## src/rtl/led_pattern_gen_if.sv

```systemverilog
// Control and LED-drive bundle for led_pattern_gen.
// The master side programs the sequencer; the slave side is the sequencer itself.
interface led_pattern_gen_if #(
    parameter int unsigned WIDTH = 8,
    parameter int unsigned DIV_W = 24
);
    logic             en;
    logic             auto;
    logic [1:0]       mode;
    logic [DIV_W-1:0] div;
    logic [WIDTH-1:0] q;
    logic [1:0]       pat_id;
    logic             frame_done;

    modport master (
        output en, auto, mode, div,
        input  q, pat_id, frame_done
    );

    modport slave (
        input  en, auto, mode, div,
        output q, pat_id, frame_done
    );
endinterface

```

## src/rtl/led_pattern_gen.sv

```systemverilog
// LED bar sequencer: four algorithmic patterns (chase-in, bloom, MSB bar, LSB bar),
// stepped by a programmable prescaler, in fixed-pattern or auto-cycle mode.
module led_pattern_gen #(
    parameter int unsigned WIDTH = 8,
    parameter int unsigned DIV_W = 24
) (
    input logic              clk,
    input logic              rst,
    led_pattern_gen_if.slave bus
);
    localparam int LedCnt = int'(WIDTH);
    localparam int Half   = LedCnt / 2;
    localparam int StepW  = $clog2(2 * WIDTH);

    logic [DIV_W-1:0] cnt_q, cnt_d;
    logic [StepW-1:0] step_q, step_d;
    logic [1:0]       cur_pat_q, cur_pat_d;
    logic [1:0]       pat_id_q, pat_id_d;
    logic [WIDTH-1:0] q_q, q_d;
    logic             frame_done_q, frame_done_d;
    logic [1:0]       pat;
    logic             tick;
    logic             last;

    function automatic logic [StepW-1:0] last_step(input logic [1:0] p);
        case (p)
            2'd0:    return StepW'(Half + 1);
            2'd1:    return StepW'(LedCnt - 1);
            default: return StepW'(2 * LedCnt - 1);
        endcase
    endfunction

    function automatic logic [WIDTH-1:0] pattern(input logic [1:0] p, input logic [StepW-1:0] idx);
        logic [WIDTH-1:0] v;
        int i;
        int n;
        int k;
        v = '0;
        i = int'(idx);
        // n: bar length for patterns 2/3; k: hole radius for the second half of bloom
        n = (i < LedCnt) ? i + 1 : 2 * LedCnt - 1 - i;
        k = i - Half;
        for (int b = 0; b < LedCnt; b++) begin
            case (p)
                2'd0: v[b] = (i >= 1) && (i <= Half) && ((b == LedCnt - i) || (b == i - 1));
                2'd1: begin
                    if (i < Half) v[b] = (b >= Half - 1 - i) && (b <= Half + i);
                    else          v[b] = !((b >= Half - 1 - k) && (b <= Half + k));
                end
                2'd2:    v[b] = (b >= LedCnt - n);
                default: v[b] = (b < n);
            endcase
        end
        return v;
    endfunction

    always_comb begin
        cnt_d        = cnt_q;
        step_d       = step_q;
        cur_pat_d    = cur_pat_q;
        pat_id_d     = pat_id_q;
        q_d          = q_q;
        frame_done_d = 1'b0;

        tick = bus.en && (cnt_q >= bus.div);
        // mode is only sampled at a frame start so a mid-frame change never truncates a frame
        pat  = ((step_q == '0) && !bus.auto) ? bus.mode : cur_pat_q;
        last = (step_q == last_step(pat));

        if (bus.en) cnt_d = cnt_q + 1'b1;
        if (tick) begin
            cnt_d     = '0;
            q_d       = pattern(pat, step_q);
            cur_pat_d = pat;
            pat_id_d  = pat;
            if (last) begin
                step_d       = '0;
                frame_done_d = 1'b1;
                if (bus.auto) cur_pat_d = pat + 2'd1;
            end else begin
                step_d = step_q + 1'b1;
            end
        end
    end

    always_ff @(posedge clk or negedge rst) begin
        if (!rst) begin
            cnt_q        <= '0;
            step_q       <= '0;
            cur_pat_q    <= '0;
            pat_id_q     <= '0;
            q_q          <= '0;
            frame_done_q <= 1'b0;
        end else begin
            cnt_q        <= cnt_d;
            step_q       <= step_d;
            cur_pat_q    <= cur_pat_d;
            pat_id_q     <= pat_id_d;
            q_q          <= q_d;
            frame_done_q <= frame_done_d;
        end
    end

    assign bus.q          = q_q;
    assign bus.pat_id     = pat_id_q;
    assign bus.frame_done = frame_done_q;
endmodule

```

## src/flat_wrapper.sv

```systemverilog
// flat-port wrapper written by rule: the top's interface ports become plain ports
module led_pattern_gen_flat 
#(
    parameter int unsigned WIDTH = 8,
    parameter int unsigned DIV_W = 24
)
  (clk, rst, bus_en, bus_auto, bus_mode, bus_div, bus_q, bus_pat_id, bus_frame_done);
  led_pattern_gen_if #(.WIDTH(WIDTH), .DIV_W(DIV_W)) bus_i ();
  input logic clk;
  input logic rst;
  input wire logic [$bits(bus_i.en)-1:0] bus_en;
  input wire logic [$bits(bus_i.auto)-1:0] bus_auto;
  input wire logic [$bits(bus_i.mode)-1:0] bus_mode;
  input wire logic [$bits(bus_i.div)-1:0] bus_div;
  output wire logic [$bits(bus_i.q)-1:0] bus_q;
  output wire logic [$bits(bus_i.pat_id)-1:0] bus_pat_id;
  output wire logic [$bits(bus_i.frame_done)-1:0] bus_frame_done;
  assign bus_i.en = bus_en;
  assign bus_i.auto = bus_auto;
  assign bus_i.mode = bus_mode;
  assign bus_i.div = bus_div;
  assign bus_q = bus_i.q;
  assign bus_pat_id = bus_i.pat_id;
  assign bus_frame_done = bus_i.frame_done;
  led_pattern_gen #(.WIDTH(WIDTH), .DIV_W(DIV_W)) u_core (.clk(clk), .rst(rst), .bus(bus_i));
endmodule
```

## config.mk

```make
export PLATFORM = asap7
export DESIGN_NAME = led_pattern_gen_flat
export DESIGN_NICKNAME = d
export VERILOG_FILES = /design/src/rtl/led_pattern_gen_if.sv /design/src/rtl/led_pattern_gen.sv /design/src/flat_wrapper.sv
export SDC_FILE = /design/constraint.sdc
export NUM_CORES = 1
export LEC_CHECK = 0
export BUFFER_PORTS_ARGS = -buffer_cell BUFx4_ASAP7_75t_R
export CAP_MARGIN = 20
export CORE_UTILIZATION = 50
export CORNER = BC
export DETAILED_ROUTE_END_ITERATION = 7
export GPL_TIMING_DRIVEN = 1
export PLACE_DENSITY = 0.71
export SLEW_MARGIN = 25
export SYNTH_ARGS = -nofsm -noshare
export SYNTH_HDL_FRONTEND = slang
export SYNTH_SLANG_ARGS = --single-unit
```

## constraint.sdc

```tcl
# times in ps, capacitances in fF
create_clock -name clk -period 540 [get_ports clk]
set_input_delay 81 -clock clk [delete_from_list [all_inputs] [get_ports clk]]
set_output_delay 81 -clock clk [all_outputs]
set_load 1 [all_outputs]
```

## asap7_excerpts/config.mk

```make
# Some lines of asap7/config.mk
# The design's config.mk overrides what is set with ?=.
export DONT_USE_CELLS          = *x1p*_ASAP7* *xp*_ASAP7*
export DONT_USE_CELLS          += SDF* ICG*
export IO_PLACER_H             ?= M4
export IO_PLACER_V             ?= M5
export PLACE_DENSITY ?= 0.60
export MIN_ROUTING_LAYER       ?= M2
export MIN_CLK_ROUTING_LAYER   ?= M4
export MAX_ROUTING_LAYER       ?= M7
```

## asap7_excerpts/tech.lef

```lef
# Some lines of asap7/lef/asap7_tech_1x_201209.lef
LAYER M2
  TYPE ROUTING ;
  DIRECTION HORIZONTAL ;
  WIDTH 0.018 ;
  PITCH 0.045 0.036 ;
END M2
LAYER M3
  TYPE ROUTING ;
  DIRECTION VERTICAL ;
  PITCH 0.036 ;
  WIDTH 0.018 ;
END M3
LAYER M4
  TYPE ROUTING ;
  DIRECTION HORIZONTAL ;
  PITCH 0.048 ;
  WIDTH 0.024 ;
END M4
LAYER M5
  TYPE ROUTING ;
  DIRECTION VERTICAL ;
  PITCH 0.048 ;
  WIDTH 0.024 ;
END M5
LAYER M6
  TYPE ROUTING ;
  DIRECTION HORIZONTAL ;
  PITCH 0.064 ;
  WIDTH 0.032 ;
END M6
LAYER M7
  TYPE ROUTING ;
  DIRECTION VERTICAL ;
  PITCH 0.064 ;
  WIDTH 0.032 ;
  TYPE ROUTING ;
  DIRECTION VERTICAL ;
END M7
# Some lines of asap7/lef/asap7sc7p5t_28_R_1x_220121a.lef
SITE asap7sc7p5t
  CLASS CORE ;
  SIZE 0.054 BY 0.270 ;
END asap7sc7p5t
```

## asap7_excerpts/setRC.tcl

```tcl
# Some lines of asap7/setRC.tcl
# Resistance in kohm and capacitance in fF, per um of wire. Final timing uses extracted values instead.
set_layer_rc -layer M2 -resistance 4.62311E-02 -capacitance 1.84542E-01
set_layer_rc -layer M3 -resistance 3.63251E-02 -capacitance 1.53955E-01
set_layer_rc -layer M4 -resistance 2.03083E-02 -capacitance 1.89434E-01
set_layer_rc -layer M5 -resistance 1.93005E-02 -capacitance 1.71593E-01
set_layer_rc -layer M6 -resistance 1.18619E-02 -capacitance 1.76146E-01
set_layer_rc -layer M7 -resistance 1.25311E-02 -capacitance 1.47030E-01
set_wire_rc -signal -resistance 3.23151E-02 -capacitance 1.73323E-01
set_wire_rc -clock -resistance 5.13971E-02 -capacitance 1.44549E-01
```

## asap7_excerpts/cells.lib

```liberty
/* An excerpt, not the whole library; the values are those that the flow read. It holds, for a
   selection of cell families, the type with the most instances after synthesis of run 1. It also
   covers part of the worst setup path after synthesis of run 1. Some of that path's arcs have their
   delay table, in full. Units and nominal conditions, the same in each file, are given once. Other
   cells, attributes and tables are omitted. */
/* asap7/lib/NLDM/asap7sc7p5t_INVBUF_RVT_FF_nldm_220122.lib.gz */
library (asap7sc7p5t_INVBUF_RVT_FF_nldm_211120) {
  delay_model : table_lookup;
  capacitive_load_unit (1,ff);
  leakage_power_unit : "1pW";
  time_unit : "1ps";
  voltage_unit : "1V";
  input_threshold_pct_fall : 50;
  input_threshold_pct_rise : 50;
  nom_temperature : 0;
  nom_voltage : 0.77;
  output_threshold_pct_fall : 50;
  output_threshold_pct_rise : 50;
  slew_lower_threshold_pct_fall : 10;
  slew_lower_threshold_pct_rise : 10;
  slew_upper_threshold_pct_fall : 90;
  slew_upper_threshold_pct_rise : 90;
  operating_conditions (PVT_0P77V_0C) {
    process : 1;
    temperature : 0;
    voltage : 0.77;
  }
  lu_table_template (delay_template_7x7_x1) {
    variable_1 : input_net_transition;
    variable_2 : total_output_net_capacitance;
  }
  cell (INVx1_ASAP7_75t_R) {
    area : 0.04374;
    leakage_power () {
      value : 32.6162;
    }
    pin (Y) {
      direction : output;
      function : "!A";
      max_capacitance : 46.08;
    }
    pin (A) {
      direction : input;
      capacitance : 0.683716;
    }
  }
  cell (INVx5_ASAP7_75t_R) {
    area : 0.10206;
    pin (Y) {
      direction : output;
      function : "!A";
      max_capacitance : 184.32;
      timing () {
        related_pin : "A";
        timing_sense : negative_unate;
        timing_type : combinational;
        cell_fall (delay_template_7x7_x1) {
          index_1 ("5, 10, 20, 40, 80, 160, 320");
          index_2 ("2.88, 5.76, 11.52, 23.04, 46.08, 92.16, 184.32");
          values ( \
            "4.2963, 5.71274, 8.4638, 13.9009, 24.7266, 46.3062, 89.5788", \
            "5.29277, 7.09776, 9.98421, 15.3838, 26.2442, 47.8153, 91.0923", \
            "6.59726, 9.01964, 12.7441, 18.609, 29.4191, 51.0346, 94.1429", \
            "8.20061, 11.4463, 16.4159, 24.1455, 35.9509, 57.5018, 100.536", \
            "10.0308, 14.3484, 21.0467, 31.2758, 46.7958, 70.3923, 113.808", \
            "11.8806, 17.6703, 26.6137, 40.3296, 61.1463, 92.1672, 139.782", \
            "12.97, 20.6171, 32.727, 51.0755, 79, 120.344, 182.372" \
          );
        }
      }
    }
    pin (A) {
      direction : input;
      capacitance : 3.22842;
    }
  }
}
/* asap7/lib/NLDM/asap7sc7p5t_SIMPLE_RVT_FF_nldm_211120.lib.gz */
library (asap7sc7p5t_SIMPLE_RVT_FF_nldm_250407) {
  lu_table_template (delay_template_7x7) {
    variable_1 : input_net_transition;
    variable_2 : total_output_net_capacitance;
  }
  cell (AND2x2_ASAP7_75t_R) {
    area : 0.08748;
    pin (Y) {
      direction : output;
      function : "(A * B)";
      max_capacitance : 92.16;
      timing () {
        related_pin : "B";
        timing_sense : positive_unate;
        timing_type : combinational;
        cell_rise (delay_template_7x7) {
          index_1 ("5, 10, 20, 40, 80, 160, 320");
          index_2 ("1.44, 2.88, 5.76, 11.52, 23.04, 46.08, 92.16");
          values ( \
            "14.5526, 17.064, 21.3821, 29.3052, 44.6323, 75.0805, 135.871", \
            "16.0074, 18.5079, 22.8394, 30.7643, 46.0984, 76.553, 137.348", \
            "18.674, 21.1732, 25.5252, 33.439, 48.7714, 79.2408, 140.036", \
            "22.2, 24.7497, 29.1523, 37.1895, 52.5519, 83.0027, 143.811", \
            "26.787, 29.3834, 33.8191, 41.8233, 57.2419, 87.7866, 148.593", \
            "32.2677, 35.0826, 39.6322, 47.6557, 62.9111, 93.4601, 154.605", \
            "38.3376, 41.5458, 46.4652, 54.6509, 69.957, 100.328, 161.188" \
          );
        }
      }
    }
    pin (A) {
      direction : input;
      capacitance : 0.565527;
    }
    pin (B) {
      direction : input;
      capacitance : 0.577011;
    }
  }
  cell (AND3x1_ASAP7_75t_R) {
    area : 0.08748;
    cell_leakage_power : 64.4823;
    leakage_power () {
      value : 64.4823;
    }
    pin (Y) {
      direction : output;
      function : "(A * B * C)";
      max_capacitance : 46.08;
    }
    pin (A) {
      direction : input;
      capacitance : 0.653322;
    }
    pin (B) {
      direction : input;
      capacitance : 0.612447;
    }
    pin (C) {
      direction : input;
      capacitance : 0.645417;
    }
  }
  cell (OR5x1_ASAP7_75t_R) {
    area : 0.11664;
    pin (Y) {
      direction : output;
      function : "(A) + (B) + (C) + (D) + (E)";
      max_capacitance : 46.08;
      timing () {
        related_pin : "E";
        timing_sense : positive_unate;
        timing_type : combinational;
        cell_fall (delay_template_7x7) {
          index_1 ("5, 10, 20, 40, 80, 160, 320");
          index_2 ("0.72, 1.44, 2.88, 5.76, 11.52, 23.04, 46.08");
          values ( \
            "31.5083, 34.6834, 39.835, 48.3359, 63.0679, 90.3514, 143.77", \
            "32.3439, 35.5111, 40.6736, 49.1681, 63.9006, 91.1815, 144.6", \
            "33.7983, 36.968, 42.1233, 50.6051, 65.3382, 92.6386, 146.06", \
            "36.176, 39.3605, 44.5211, 53.0345, 67.7755, 95.0875, 148.482", \
            "39.1863, 42.4702, 47.7857, 56.4203, 71.3412, 98.781, 152.188", \
            "43.464, 46.8916, 52.3713, 61.2829, 76.4368, 104.05, 157.606", \
            "50.9656, 54.6716, 60.5459, 69.905, 85.5438, 113.487, 167.243" \
          );
        }
      }
    }
    pin (A) {
      direction : input;
      capacitance : 0.56734;
    }
    pin (B) {
      direction : input;
      capacitance : 0.522478;
    }
    pin (C) {
      direction : input;
      capacitance : 0.520474;
    }
    pin (D) {
      direction : input;
      capacitance : 0.52088;
    }
    pin (E) {
      direction : input;
      capacitance : 0.561649;
    }
  }
}
/* asap7/lib/NLDM/asap7sc7p5t_SEQ_RVT_FF_nldm_220123.lib */
library (asap7sc7p5t_SEQ_RVT_FF_nldm_220123) {
  cell (DFFASRHQNx1_ASAP7_75t_R) {
    area : 0.37908;
    leakage_power () {
      value : 190.671;
    }
    pin (QN) {
      direction : output;
      function : "IQN";
      max_capacitance : 46.08;
    }
    pin (CLK) {
      direction : input;
      capacitance : 0.503152;
    }
    pin (D) {
      direction : input;
      capacitance : 0.623429;
    }
    pin (RESETN) {
      direction : input;
      capacitance : 0.802909;
    }
    pin (SETN) {
      direction : input;
      capacitance : 1.16446;
    }
    ff (IQN,IQNN) {
      clear : "!SETN";
      clocked_on : "CLK";
      next_state : "!D";
      preset : "!RESETN";
    }
  }
}
```

Cells and area after synthesis of run 1, for the excerpt's cell types
instances and area
  cell type         count  area of all instances (um^2)
  DFFASRHQNx1       41     15.542
  AND3x1            34     2.974
  INVx1             24     1.050
  AND2x2            22     1.925
  OR5x1             8      0.933
  INVx5             1      0.102
  other types (30)  227    25.253
  all cells         357    47.779

Slew, load and delay along the worst setup path after synthesis of run 1
Ideal clock, no wire load.

start of the path
  path type = input to register
  arrival at the input port = 81.0 ps

arcs
  cell type  pins    edges         input transition (ps)  load (fF)  cell delay (ps)
  BUFx6f     A to Y  rise to rise  0.0                    9.43       13.2
  INVx5      A to Y  rise to fall  12.8                   3.99       6.4
  OR5x1      D to Y  fall to fall  7.4                    4.03       43.2
  OR5x2      D to Y  fall to fall  28.3                   4.61       49.1
  OR5x1      D to Y  fall to fall  22.7                   2.91       42.4
  OR5x1      E to Y  fall to fall  23.1                   4.03       45.9
  XOR2x2     B to Y  fall to rise  28.4                   0.58       28.6
  AND2x2     B to Y  rise to rise  6.8                    0.62       13.6

end of the path
  arrival = 323.4 ps
  required time = 525.4 ps
  slack = 201.9 ps

==> summary.txt, run 1 <==
Clock tree
  • Clock tree sinks: 41
  • Clk root buf: BUFx2
  • CTS tree: done
  • Number of H-tree levels: 2
  • Worst-Skew Late Latency: 40 ps
  • Num CTS Buffers: 5
  • CTS Hold Bufs: 0
  • Reg clk slew, reported paths: 26 ps
  • Post-CTS sizing: 0
  • Clock buffer depth: 2
  • Setup bufs post-CTS: 0

Yosys
  • #FFs+latches synth: 41
  • Synthesized area: 47.8 sq um
  • Synth area leader: DFFASRHQNx1
  • Sequential area share after synthesis: 0.325
  • Synth warnings: 1
  • Top cell type's share of synthesized area: 0.325
  • Ranking of synthesized cells by area: DFFASRHQNx1 (33%), AND3x1 (6.2%), XNOR2x2 (5.0%)
  • Gate Count Post-Synth: 357
  • Syn avg cell area: 0.134 sq um
  • Synth cell types: 36

Placement
  • Routability congestion estimate: 0.565
  • DP HPWL: 685 microns
  • Area post-placement: 54.1 sq um
  • Count of port buffers added during placement: 40

Cells and area
  • Area growth syn-to-layout: 14.6%
  • Finished Cell Area: 54.7 sq um
  • Share of cells above drive strength 1: 0.337
  • Nets@finish: 454
  • Ant diodes: 0

Timing
  • F_max: 2.97 GHz
  • Fin Clk Skew: 3.62 ps
  • Fin crit share: 0.623
  • Slew HR: 0.597
  • Number of hold violations in the final report: 0
  • Slew Viols, Final: 0
  • RSZ-0062 raised after global routing: no
  • Fin Setup TNS: 0 ps
  • Worst slew pin tran: 129 ps
  • Final min period: 336 ps
  • Final setup fails: 0
  • Hold slack: 39.8 ps

Worst hold path
  • HP Class: reg2reg

Global routing
  • Gr usage total: 0.0839
  • Grt total ovfl: 0
  • First-pass GRT wire length: 1550 microns
  • Vias in the first global route: 3343
  • M3 usage in global routing: 0.159
  • Largest net degree at the start of global routing: 42
  • Global Route M2 Usage: 0.211
  • Gr busiest metal: M2
  • GR Util M4: 0.0228

Critical path
  • Kind of end point of the critical path: register
  • Arrival time worst endpoint: 361 ps
  • Critical Path RT: 565 ps
  • Crit-path cells: AND2x2, OR4x1, OR3x1, OR4x1, OR3x1, AND2x2, OAI22x1
  • Largest stage delay, worst path: 66 ps
  • Worst path slowest cell: DFFASRHQNx1
  • Critical path startpoint category: register
  • Crit Path Max Fanout: 29
  • Setup Crit Path Kind: reg2reg

Pwr
  • Power Density: 10800 nW/um^2
  • Maximum VDD drop: 0.00293 V
  • LEAKAGE: 29.5 nW
  • Internal Power: 351 uW
  • Gate power share: 0.533
  • Part of the power in the clock network: 0.099
  • Psw: 241 uW
  • Net Sw Frac: 0.408
  • Sequential power share: 0.368
  • Final Total Pwr: 592 uW

Detailed routing
  • DRT antenna net count: 0
  • Drt total wl: 920 microns
  • # DRC: 0
  • First-pass iteration count of the detailed router: 4
  • Initial DRC count: 110
  • Via count: 3682
  • Post-DR wirelength/cell: 1.86 microns
  • Post-DR vias/cell: 7.45

Die
  • Num ports: 41
  • Core area: 91.9 sq um
  • Die width: 11.8 microns
  • Die Y-Extent: 11.8 microns
  • Initial core utilization: 0.520
  • Die area: 139 sq um
  • Row cnt: 35

Job
  • # Max-Cap Violations: 0

Status
  • Status: completed
synth_stat cells (all sizes together):
| cell type | n |
|---|---|
| XNOR2 | 15 |
| OR4 | 14 |
| OR2 | 13 |
| NAND2 | 23 |
| OA21 | 6 |
| MAJ | 5 |
| AND4 | 3 |
| OR5 | 9 |
| AO22 | 4 |
| AOI22 | 3 |
| AND2 | 22 |
| OAI22 | 4 |
| XOR2 | 4 |
| OAI21 | 8 |
| DFFASRHQN | 41 |
| OA31 | 2 |
| TIEHI | 1 |
| INV | 25 |
| OA22 | 6 |
| AO31 | 1 |
| OA211 | 15 |
| OR3 | 17 |
| AO21 | 16 |
| AO222 | 4 |
| AO32 | 4 |
| NAND3 | 2 |
| NOR2 | 10 |
| OA33 | 1 |
| AND3 | 34 |
| BUF | 20 |
| AO221 | 3 |
| AOI21 | 19 |
| AOI211 | 3 |
power by group through the flow:
| stage | clock (mW) | sequential, mW | combinational, mW |
|---|---|---|---|
| floorplan | 0 | 0.179 | 0.299 |
| global placement | 0 | 0.220 | 0.313 |
| detailed placement | 0 | 0.220 | 0.314 |
| CTS | 0.0591 | 0.217 | 0.315 |
| global route | 0.0623 | 0.222 | 0.330 |
| finish | 0.0584 | 0.218 | 0.316 |
layer usage:
metal / routed length (microns) / up-vias
M2: 367 / 2022
M1: - / 1401
M4: 100 / 28
M5: 20 / 0
M7: 0 / -
M3: 431 / 231
M6: 0 / 0
placed cells by master, fill, tap and decap left out, types with 2 or more instances in the layout:
| cell | instances |
|---|---|
| TIEHIx1 | 41 |
| MAJx2 | 5 |
| OR3x1 | 17 |
| AO22x1 | 4 |
| AO221x1 | 3 |
| AO222x2 | 4 |
| OA211x2 | 15 |
| OA31x2 | 2 |
| XNOR2x2 | 15 |
| NAND2x1 | 23 |
| INVx1 | 24 |
| OR4x1 | 14 |
| DFFASRHQNx1 | 41 |
| XOR2x2 | 4 |
| AOI21x1 | 19 |
| BUFx2 | 6 |
| NAND3x1 | 2 |
| AOI211x1 | 3 |
| OA21x2 | 6 |
| OA22x2 | 6 |
| OAI22x1 | 4 |
| NOR2x1 | 10 |
| AO21x1 | 16 |
| AOI22x1 | 3 |
| BUFx4 | 40 |
| AND4x1 | 3 |
| AND2x2 | 22 |
| OR5x1 | 8 |
| AND3x1 | 34 |
| AO32x1 | 4 |
| OR2x2 | 13 |
| OAI21x1 | 8 |
logic make-up after synthesis:
| family | after synthesis | synth area share |
|---|---|---|
| and+or+nand+nor | 147 | 0.283 |
| DFF | 41 | 0.325 |
| AOI/OAI and AO/OA | 99 | 0.257 |
| buffers and inverters | 45 | 0.0561 |
| other | 1 | 0.000915 |
| adders and majority gates | 5 | 0.0137 |
| xor gates and xnor gates | 19 | 0.0638 |
critical path, delay by kind of cell (launching register included):
kind | cells | cell delay, ps
compound gates | 1 | 23
flops | 1 | 66
simple gates | 6 | 226
sequential cells by signal (all words and copies together) (netlist names):
register	flops
u_core.step_q	4
u_core.bus.pat_id	2
u_core.cur_pat_q	2
u_core.bus.frame_done	1
u_core.cnt_q	24
u_core.bus.q	8
area by class of cell:
class / instances / area, sq um
Inverter: 25 / 1.15
Multi-Input combinational cell: 270 / 29.5
Clock buffer: 7 / 0.612
Sequential cell: 41 / 15.5
Timing Repair Buffer: 40 / 4.08
Tie cell: 41 / 1.79
Fill cell: 532 / 37.1
Tap cell: 70 / 2.04
worst paths after layout:
| check | to | from | slack, ps | cells past startpoint |
|---|---|---|---|---|
| setup / recovery | u_core.step_q[2]$_DFFE_PN0P_ | u_core.cnt_q[17]$_DFFE_PN0P_ | 204 | 7 |
| hold / removal | u_core.bus.q[0]$_DFFE_PN0P_ | u_core.bus.q[0]$_DFFE_PN0P_ | 40 | 1 |
| setup reg to reg | u_core.step_q[2]$_DFFE_PN0P_ | u_core.cnt_q[17]$_DFFE_PN0P_ | 204 | 7 |
| hold reg to reg | u_core.bus.q[0]$_DFFE_PN0P_ | u_core.bus.q[0]$_DFFE_PN0P_ | 40 | 1 |
| max in group asynchronous | u_core.bus.q[4]$_DFFE_PN0P_ | rst | 468 | 1 |
| min in group asynchronous | u_core.cnt_q[13]$_DFFE_PN0P_ | rst | 47 | 1 |
per-stage QoR:
step	setup slack (ps)	util	cells
2_1_floorplan	202	-	397
3_3_place_gp	176	0.589	487
3_5_place_dp	173	0.589	487
4_1_cts	207	0.596	494
5_1_grt	195	0.596	494
6_report	204	0.596	494
Power figures use the tool's default switching activity.
==> run 2, diff against run 1 <==
ABC_AREA = 1   (was not set)
PLACE_DENSITY = 0.74   (was 0.71)
clock period = 270 ps   (was 540 ps; I/O delays follow)
==> run 2 against run 1 <==
Effect of this change: clock power grew to 2.6 times the previous value; fmax rose by 31%; worst hold slack lost 31 ps; largest power group unchanged.
==> summary.txt, run 2 <==
Clock tree
  • Number of H-tree levels: 2 (unchanged)
  • CTS Hold Bufs: 0 (unchanged)
  • Worst-Skew Late Latency: 40 ps (about the same)
  • Setup bufs post-CTS: 0 (unchanged)
  • Reg clk slew, reported paths: 28 ps (+2 ps)
  • CTS tree: done
  • Num CTS Buffers: 5 (unchanged)
  • Clock buffer depth: 2 (unchanged)
  • Clock tree sinks: 41 (unchanged)
  • Clk root buf: BUFx2

Cells and area
  • Most frequent cells in the layout: NAND2x1 (64), INVx1 (54), NOR2x1 (49), DFFASRHQNx1 (41), TIEHIx1 (41)
  • Area growth syn-to-layout: 16.3%
  • Ant diodes: 0 (unchanged)
  • Leading cell type in the layout, fill and taps excluded: NAND2x1
  • Share of cells above drive strength 1: 0.247 (-0.0907)
  • Layout Cells excl Fill: 581 (+18%)
  • Top reg by flops: u_core.cnt_q
  • Nets@finish: 536 (+18%)
  • Max reg flops: 24 (unchanged)

Placement
  • DP HPWL: 755 microns (+10%)
  • Dpl cells: 573 (+18%)
  • Routability congestion estimate: 0.527 (-6.8%)
  • Count of port buffers added during placement: 40 (unchanged)

Timing
  • Worst slew pin tran: 73.2 ps (-55.7 ps)
  • Fin crit share: 0.951 (+0.328)
  • Final setup fails: 0 (unchanged)
  • Fin Clk Skew: 3.93 ps (+0.311 ps)
  • Slew HR: 0.771 (+0.174)
  • Fin Setup TNS: 0 ps (unchanged)
  • F_max: 3.89 GHz (+31%)
  • Slew Viols, Final: 0 (unchanged)
  • Number of hold violations in the final report: 0 (unchanged)
  • RSZ-0062 raised after global routing: no
  • Final min period: 257 ps (-79.5 ps)

Pwr
  • Final Total Pwr: 1.42 mW (+140%)
  • Maximum VDD drop: 0.00590 V (+100%)
  • Power Density: 23100 nW/um^2 (+110%)
  • LEAKAGE: 33.1 nW (+13%)

Critical path
  • Critical path startpoint category: register
  • Arrival time worst endpoint: 283 ps (-78 ps)
  • Crit Path Max Fanout: 9 (-69%)
  • Largest stage delay, worst path: 53 ps (-13 ps)
  • Worst path slowest cell: DFFASRHQNx1
  • Kind of end point of the critical path: register
  • Crit-path cells: NAND2x2, NOR2x2, AOI21x1, INVx3, NAND2x2, NOR2x2, NAND2x1, AOI21x1, OR3x1, OAI21x1
  • Setup Crit Path Kind: reg2reg
  • Critical Path RT: 296 ps (-269 ps)

Yosys
  • #FFs+latches synth: 41 (unchanged)
  • Synthesized area: 52.7 sq um (+10%)
  • Syn avg cell area: 0.125 sq um (-6.6%)
  • Synth cell types: 34 (-5.6%)
  • Most frequent cell after synthesis: NAND2x1
  • Async S/R FF share, synth: 1.00 (unchanged)
  • Gate Count Post-Synth: 422 (+18%)
  • Most used DFF post-synth: DFFASRHQNx1
  • Sequential area share after synthesis: 0.295 (-0.0306)
  • Synth cell count leaders: NAND2x1 (64), INVx1 (54), NOR2x1 (49)
  • Top cell type's share of synthesized area: 0.295 (-0.0306)
  • Synth area leader: DFFASRHQNx1
  • Synth warnings: 1 (unchanged)
  • Ranking of synthesized cells by area: DFFASRHQNx1 (29%), NAND2x1 (11%), NOR2x1 (8.1%)

Global routing
  • Gr usage total: 0.0789 (-0.00491)
  • Grt total ovfl: 0 (unchanged)
  • First-pass GRT wire length: 1580 microns (+2.1%)
  • Vias in the first global route: 3502 (+4.8%)
  • Largest net degree at the start of global routing: 42 (unchanged)

Detailed routing
  • # DRC: 0 (unchanged)
  • First-pass iteration count of the detailed router: 3 (-1)
  • Via count: 3669 (-0.35%)
  • Post-DR vias/cell: 6.31 (-15%)
  • Post-DR wirelength/cell: 1.60 microns (-14%)
  • DRT antenna net count: 0 (unchanged)
  • Drt total wl: 928 microns (+0.87%)
  • Initial DRC count: 76 (-31%)

Die
  • Die area: 151 sq um (+8.6%)
  • Die width: 12.3 microns (+4.2%)
  • Initial core utilization: 0.517 (-0.00293)
  • Die Y-Extent: 12.3 microns (+4.2%)
  • Num ports: 41 (unchanged)
  • Core area: 102 sq um (+11%)
  • Row cnt: 37 (+5.7%)

Worst hold path
  • HP Class: in2async

Job
  • # Max-Cap Violations: 0 (unchanged)

Status
  • Status: completed
==> run 2: worst paths after layout <==
kind	start	end	slack, ps	cells after the start
min	rst	u_core.cnt_q[3]$_DFFE_PN0P_	9	1
max	u_core.step_q[0]$_DFFE_PN0P_	u_core.step_q[1]$_DFFE_PN0P_	13	10
min reg2reg	u_core.bus.pat_id[0]$_DFFE_PN0P_	u_core.bus.pat_id[0]$_DFFE_PN0P_	49	2
min in group clk	bus_en	u_core.cnt_q[19]$_DFFE_PN0P_	28	3
max in group asynchronous	rst	u_core.bus.q[7]$_DFFE_PN0P_	240	1
max reg2reg	u_core.step_q[0]$_DFFE_PN0P_	u_core.step_q[1]$_DFFE_PN0P_	13	10
==> run 2: stage by stage <==
stage | instance area, sq um | utilization | hold slack [ps] | worst slack [ps]
floorplan | 54.5 | - | 23.6 | 22.4
CTS | 61.2 | 0.600 | 10.2 | 11.6
finish | 61.3 | 0.601 | 8.96 | 13.2
detailed placement | 60.3 | 0.591 | 48.0 | 17.0
global route | 61.3 | 0.601 | 6.61 | 1.28
global placement | 60.3 | 0.591 | 48.2 | 21.8
==> run 2: logic make-up after synthesis <==
family	Yosys count	synth area share
AO/OA/AOI/OAI	84	0.183
adder cells (fa/ha/maj)	4	0.00995
AND/OR/NAND/NOR	198	0.369
flip-flops	41	0.295
buffers and inverters	73	0.0785
XOR/XNOR	21	0.0639
other	1	0.000829
==> run 2: power by group <==
part	switching [mW]	leakage (nW)	internal (mW)
sequential	0.0708	4.48	0.292
combinational	0.500	27.9	0.402
clock	0.0741	0.718	0.0798
==> run 2: what timing repair did <==
item	4_1_cts	5_1_grt
resized for setup	0	1
endpoints found under the hold margin	0	0
endpoints found under the setup margin	0	1
==> run 2: per-layer routing <==
| metal | wire length, microns | track usage |
|---|---|---|
| M2 | 338 | 0.174 |
| M7 | 0 | 0 |
| M4 | 71 | 0.0181 |
| M6 | 0 | 0 |
| M3 | 496 | 0.174 |
| M5 | 21 | 0.0154 |
==> run 2: final cells by class <==
type	instances	area, sq um
Tie cell	41	1.79
Inverter	59	2.67
Tap cell	74	2.16
Timing Repair Buffer	51	5.10
Multi-Input combinational cell	307	33.1
Clock buffer	8	0.904
Fill cell	568	40.6
Sequential cell	41	15.5
==> run 2: worst max-delay path: cells and delay by family, from the launching register on <==
kind	cells	cell delay, ps
and+or+nand+nor	6	130
buffers and inverters	1	11
DFF	1	53
AOI/OAI and AO/OA	3	46
==> run 3, diff against run 2 <==
REMOVE_ABC_BUFFERS = 1   (was not set)
==> run 3 against run 2 <==
Effect of this change: sequential power barely moved; worst setup slack got worse by 2.7 ps; register-to-register slack got worse by 3 ps; design area fell by 0.69%; clock power fell by 25%; critical endpoint is now u_core.step_q[3]$_DFFE_PN0P_; largest cell class unchanged.
==> summary.txt, run 3 (synthesis results as in run 2) <==
Pwr
  • LEAKAGE: 32.7 nW (-1.3%)
  • Power Density: 22600 nW/um^2 (-2.3%)
  • Maximum VDD drop: 0.00676 V (+14%)

Cells and area
  • Multi-input gate area: 33.0 sq um (-0.40%)
  • Register area: 15.5 sq um (unchanged)
  • Most frequent cells in the layout: NAND2x1 (64), INVx1 (54), NOR2x1 (49), DFFASRHQNx1 (41), TIEHIx1 (41)
  • Share of cells above drive strength 1: 0.243 (-0.00347)
  • Max reg flops: 24 (unchanged)
  • Leading cell type in the layout, fill and taps excluded: NAND2x1
  • Area growth syn-to-layout: 15.5%
  • Ant diodes: 0 (unchanged)
  • Layout Cells excl Fill: 580 (-0.17%)
  • Nets@finish: 536 (unchanged)
  • Layout fillers: 580 (+2.1%)
  • Top reg by flops: u_core.cnt_q

Timing
  • Worst slew pin tran: 86.7 ps (+13.5 ps)
  • Slew HR: 0.729 (-0.0423)
  • Final setup fails: 0 (unchanged)
  • Final setup margin: 10.5 ps (-2.68 ps)
  • Fin Setup TNS: 0 ps (unchanged)
  • Final min period: 259 ps (+2.68 ps)
  • Slew Viols, Final: 0 (unchanged)
  • F_max: 3.85 GHz (-1.0%)
  • Fin Clk Skew: 3.67 ps (-0.260 ps)
  • Fin crit share: 0.961 (+0.00992)
  • RSZ-0062 raised after global routing: no
  • Number of hold violations in the final report: 0 (unchanged)

Critical path
  • Arrival time worst endpoint: 285 ps (+3 ps)
  • Kind of end point of the critical path: register
  • Critical path startpoint category: register
  • Setup Crit Path Kind: reg2reg
  • Critical Path RT: 296 ps (about the same)
  • Worst path slowest cell: DFFASRHQNx1
  • Crit Path Max Fanout: 9 (unchanged)
  • Largest stage delay, worst path: 53 ps (about the same)
  • Crit-path cells: NAND2x2, NOR2x2, NAND3x1, NAND2x2, NOR2x2, NOR2x2, OAI21x1, AND3x1, NAND2x1, NAND2x2

Job
  • # Max-Cap Violations: 0 (unchanged)

Placement
  • Pre-CTS setup slack: 17.0 ps (+0.0294 ps)
  • Routability congestion estimate: 0.536 (+1.8%)
  • Dpl cells: 573 (unchanged)
  • Count of port buffers added during placement: 40 (unchanged)
  • DP HPWL: 742 microns (-1.7%)

Global routing
  • Gr usage total: 0.0769 (-0.00201)
  • Vias in the first global route: 3502 (unchanged)
  • Largest net degree at the start of global routing: 42 (unchanged)
  • First-pass GRT wire length: 1550 microns (-1.8%)
  • Grt total ovfl: 0 (unchanged)

Detailed routing
  • Via count: 3736 (+1.8%)
  • Initial DRC count: 52 (-32%)
  • First-pass iteration count of the detailed router: 4 (+1)
  • Drt total wl: 911 microns (-1.8%)
  • Post-DR wirelength/cell: 1.57 microns (-1.7%)
  • DRT antenna net count: 0 (unchanged)
  • # DRC: 0 (unchanged)
  • Post-DR vias/cell: 6.44 (+2.0%)

Clock tree
  • Reg clk slew, reported paths: 26 ps (-2 ps)
  • Clk root buf: BUFx2
  • Clock buffer depth: 2 (unchanged)
  • Setup bufs post-CTS: 0 (unchanged)
  • Number of H-tree levels: 2 (unchanged)
  • Clock tree sinks: 41 (unchanged)
  • Num CTS Buffers: 5 (unchanged)
  • Worst-Skew Late Latency: 39 ps (about the same)
  • Post-CTS sizing: 0 (unchanged)
  • CTS Hold Bufs: 0 (unchanged)
  • CTS tree: done

Die
  • Die area: 151 sq um (unchanged)
  • Row cnt: 37 (unchanged)
  • Die Y-Extent: 12.3 microns (unchanged)
  • Initial core utilization: 0.517 (unchanged)
  • Num ports: 41 (unchanged)
  • Core area: 102 sq um (unchanged)
  • Die width: 12.3 microns (unchanged)

Status
  • Status: completed

Worst hold path
  • HP Class: in2async
==> run 3: cell count changes in the layout (fill, tap and decap cells not counted) <==
cell and change:
BUFx12 -2, BUFx8 +1, NAND3x2 -1, NAND3x1 +1
==> run 3: worst max-delay path: cells and delay by family (launching register included) <==
kind / cells / cell delay, ps
AO/OA/AOI/OAI: 1 / 21
flip-flops: 1 / 53
AND/OR/NAND/NOR: 9 / 168
==> run 3: worst paths after layout <==
path | from | endpoint | slack [ps] | depth (start not counted)
min | rst | u_core.bus.q[2]$_DFFE_PN0P_ | 7 | 1
min reg2reg | u_core.bus.pat_id[0]$_DFFE_PN0P_ | u_core.bus.pat_id[0]$_DFFE_PN0P_ | 49 | 2
max | u_core.step_q[0]$_DFFE_PN0P_ | u_core.step_q[3]$_DFFE_PN0P_ | 11 | 10
min in group clk | bus_en | u_core.cnt_q[19]$_DFFE_PN0P_ | 26 | 3
max in group asynchronous | rst | u_core.cnt_q[19]$_DFFE_PN0P_ | 237 | 1
max reg2reg | u_core.step_q[0]$_DFFE_PN0P_ | u_core.step_q[3]$_DFFE_PN0P_ | 11 | 10
==> run 3: per-layer routing <==
metal	GRT usage	wire length, microns	share of wire	vias up
M7	0	0	0	-
M6	0	0	0	0
M5	0.0170	25	0.027	0
M4	0.0162	63	0.069	30
M3	0.169	483	0.53	160
M2	0.169	339	0.37	2062
M1	-	-	-	1484
==> run 3: final cells by class <==
| class | count | area share |
|---|---|---|
| clock buffers | 7 | 0.0101 |
| repair buffers | 51 | 0.0838 |
| tie cells | 41 | 0.0295 |
| inverters | 59 | 0.0438 |
| multi-input cells | 307 | 0.542 |
| well taps | 74 | 0.0354 |
| flip-flops and latches | 41 | 0.255 |
==> run 3: power breakdown <==
part | total (mW) | switching (mW) | internal (mW)
logic | 0.897 | 0.495 | 0.402
registers | 0.364 | 0.0714 | 0.292
clock network | 0.116 | 0.0698 | 0.0464
==> run 3: stage by stage <==
stage / hold WS (ps) / cell area, sq um / power (mW) / util
floorplan: 23.6 / 53.0 / 1.10 / -
global placement: 48.0 / 60.3 / 1.26 / 0.591
detailed placement: 48.1 / 60.3 / 1.27 / 0.591
CTS: 8.29 / 60.9 / 1.38 / 0.597
global route: 5.13 / 60.9 / 1.44 / 0.597
finish: 7.11 / 60.9 / 1.38 / 0.597
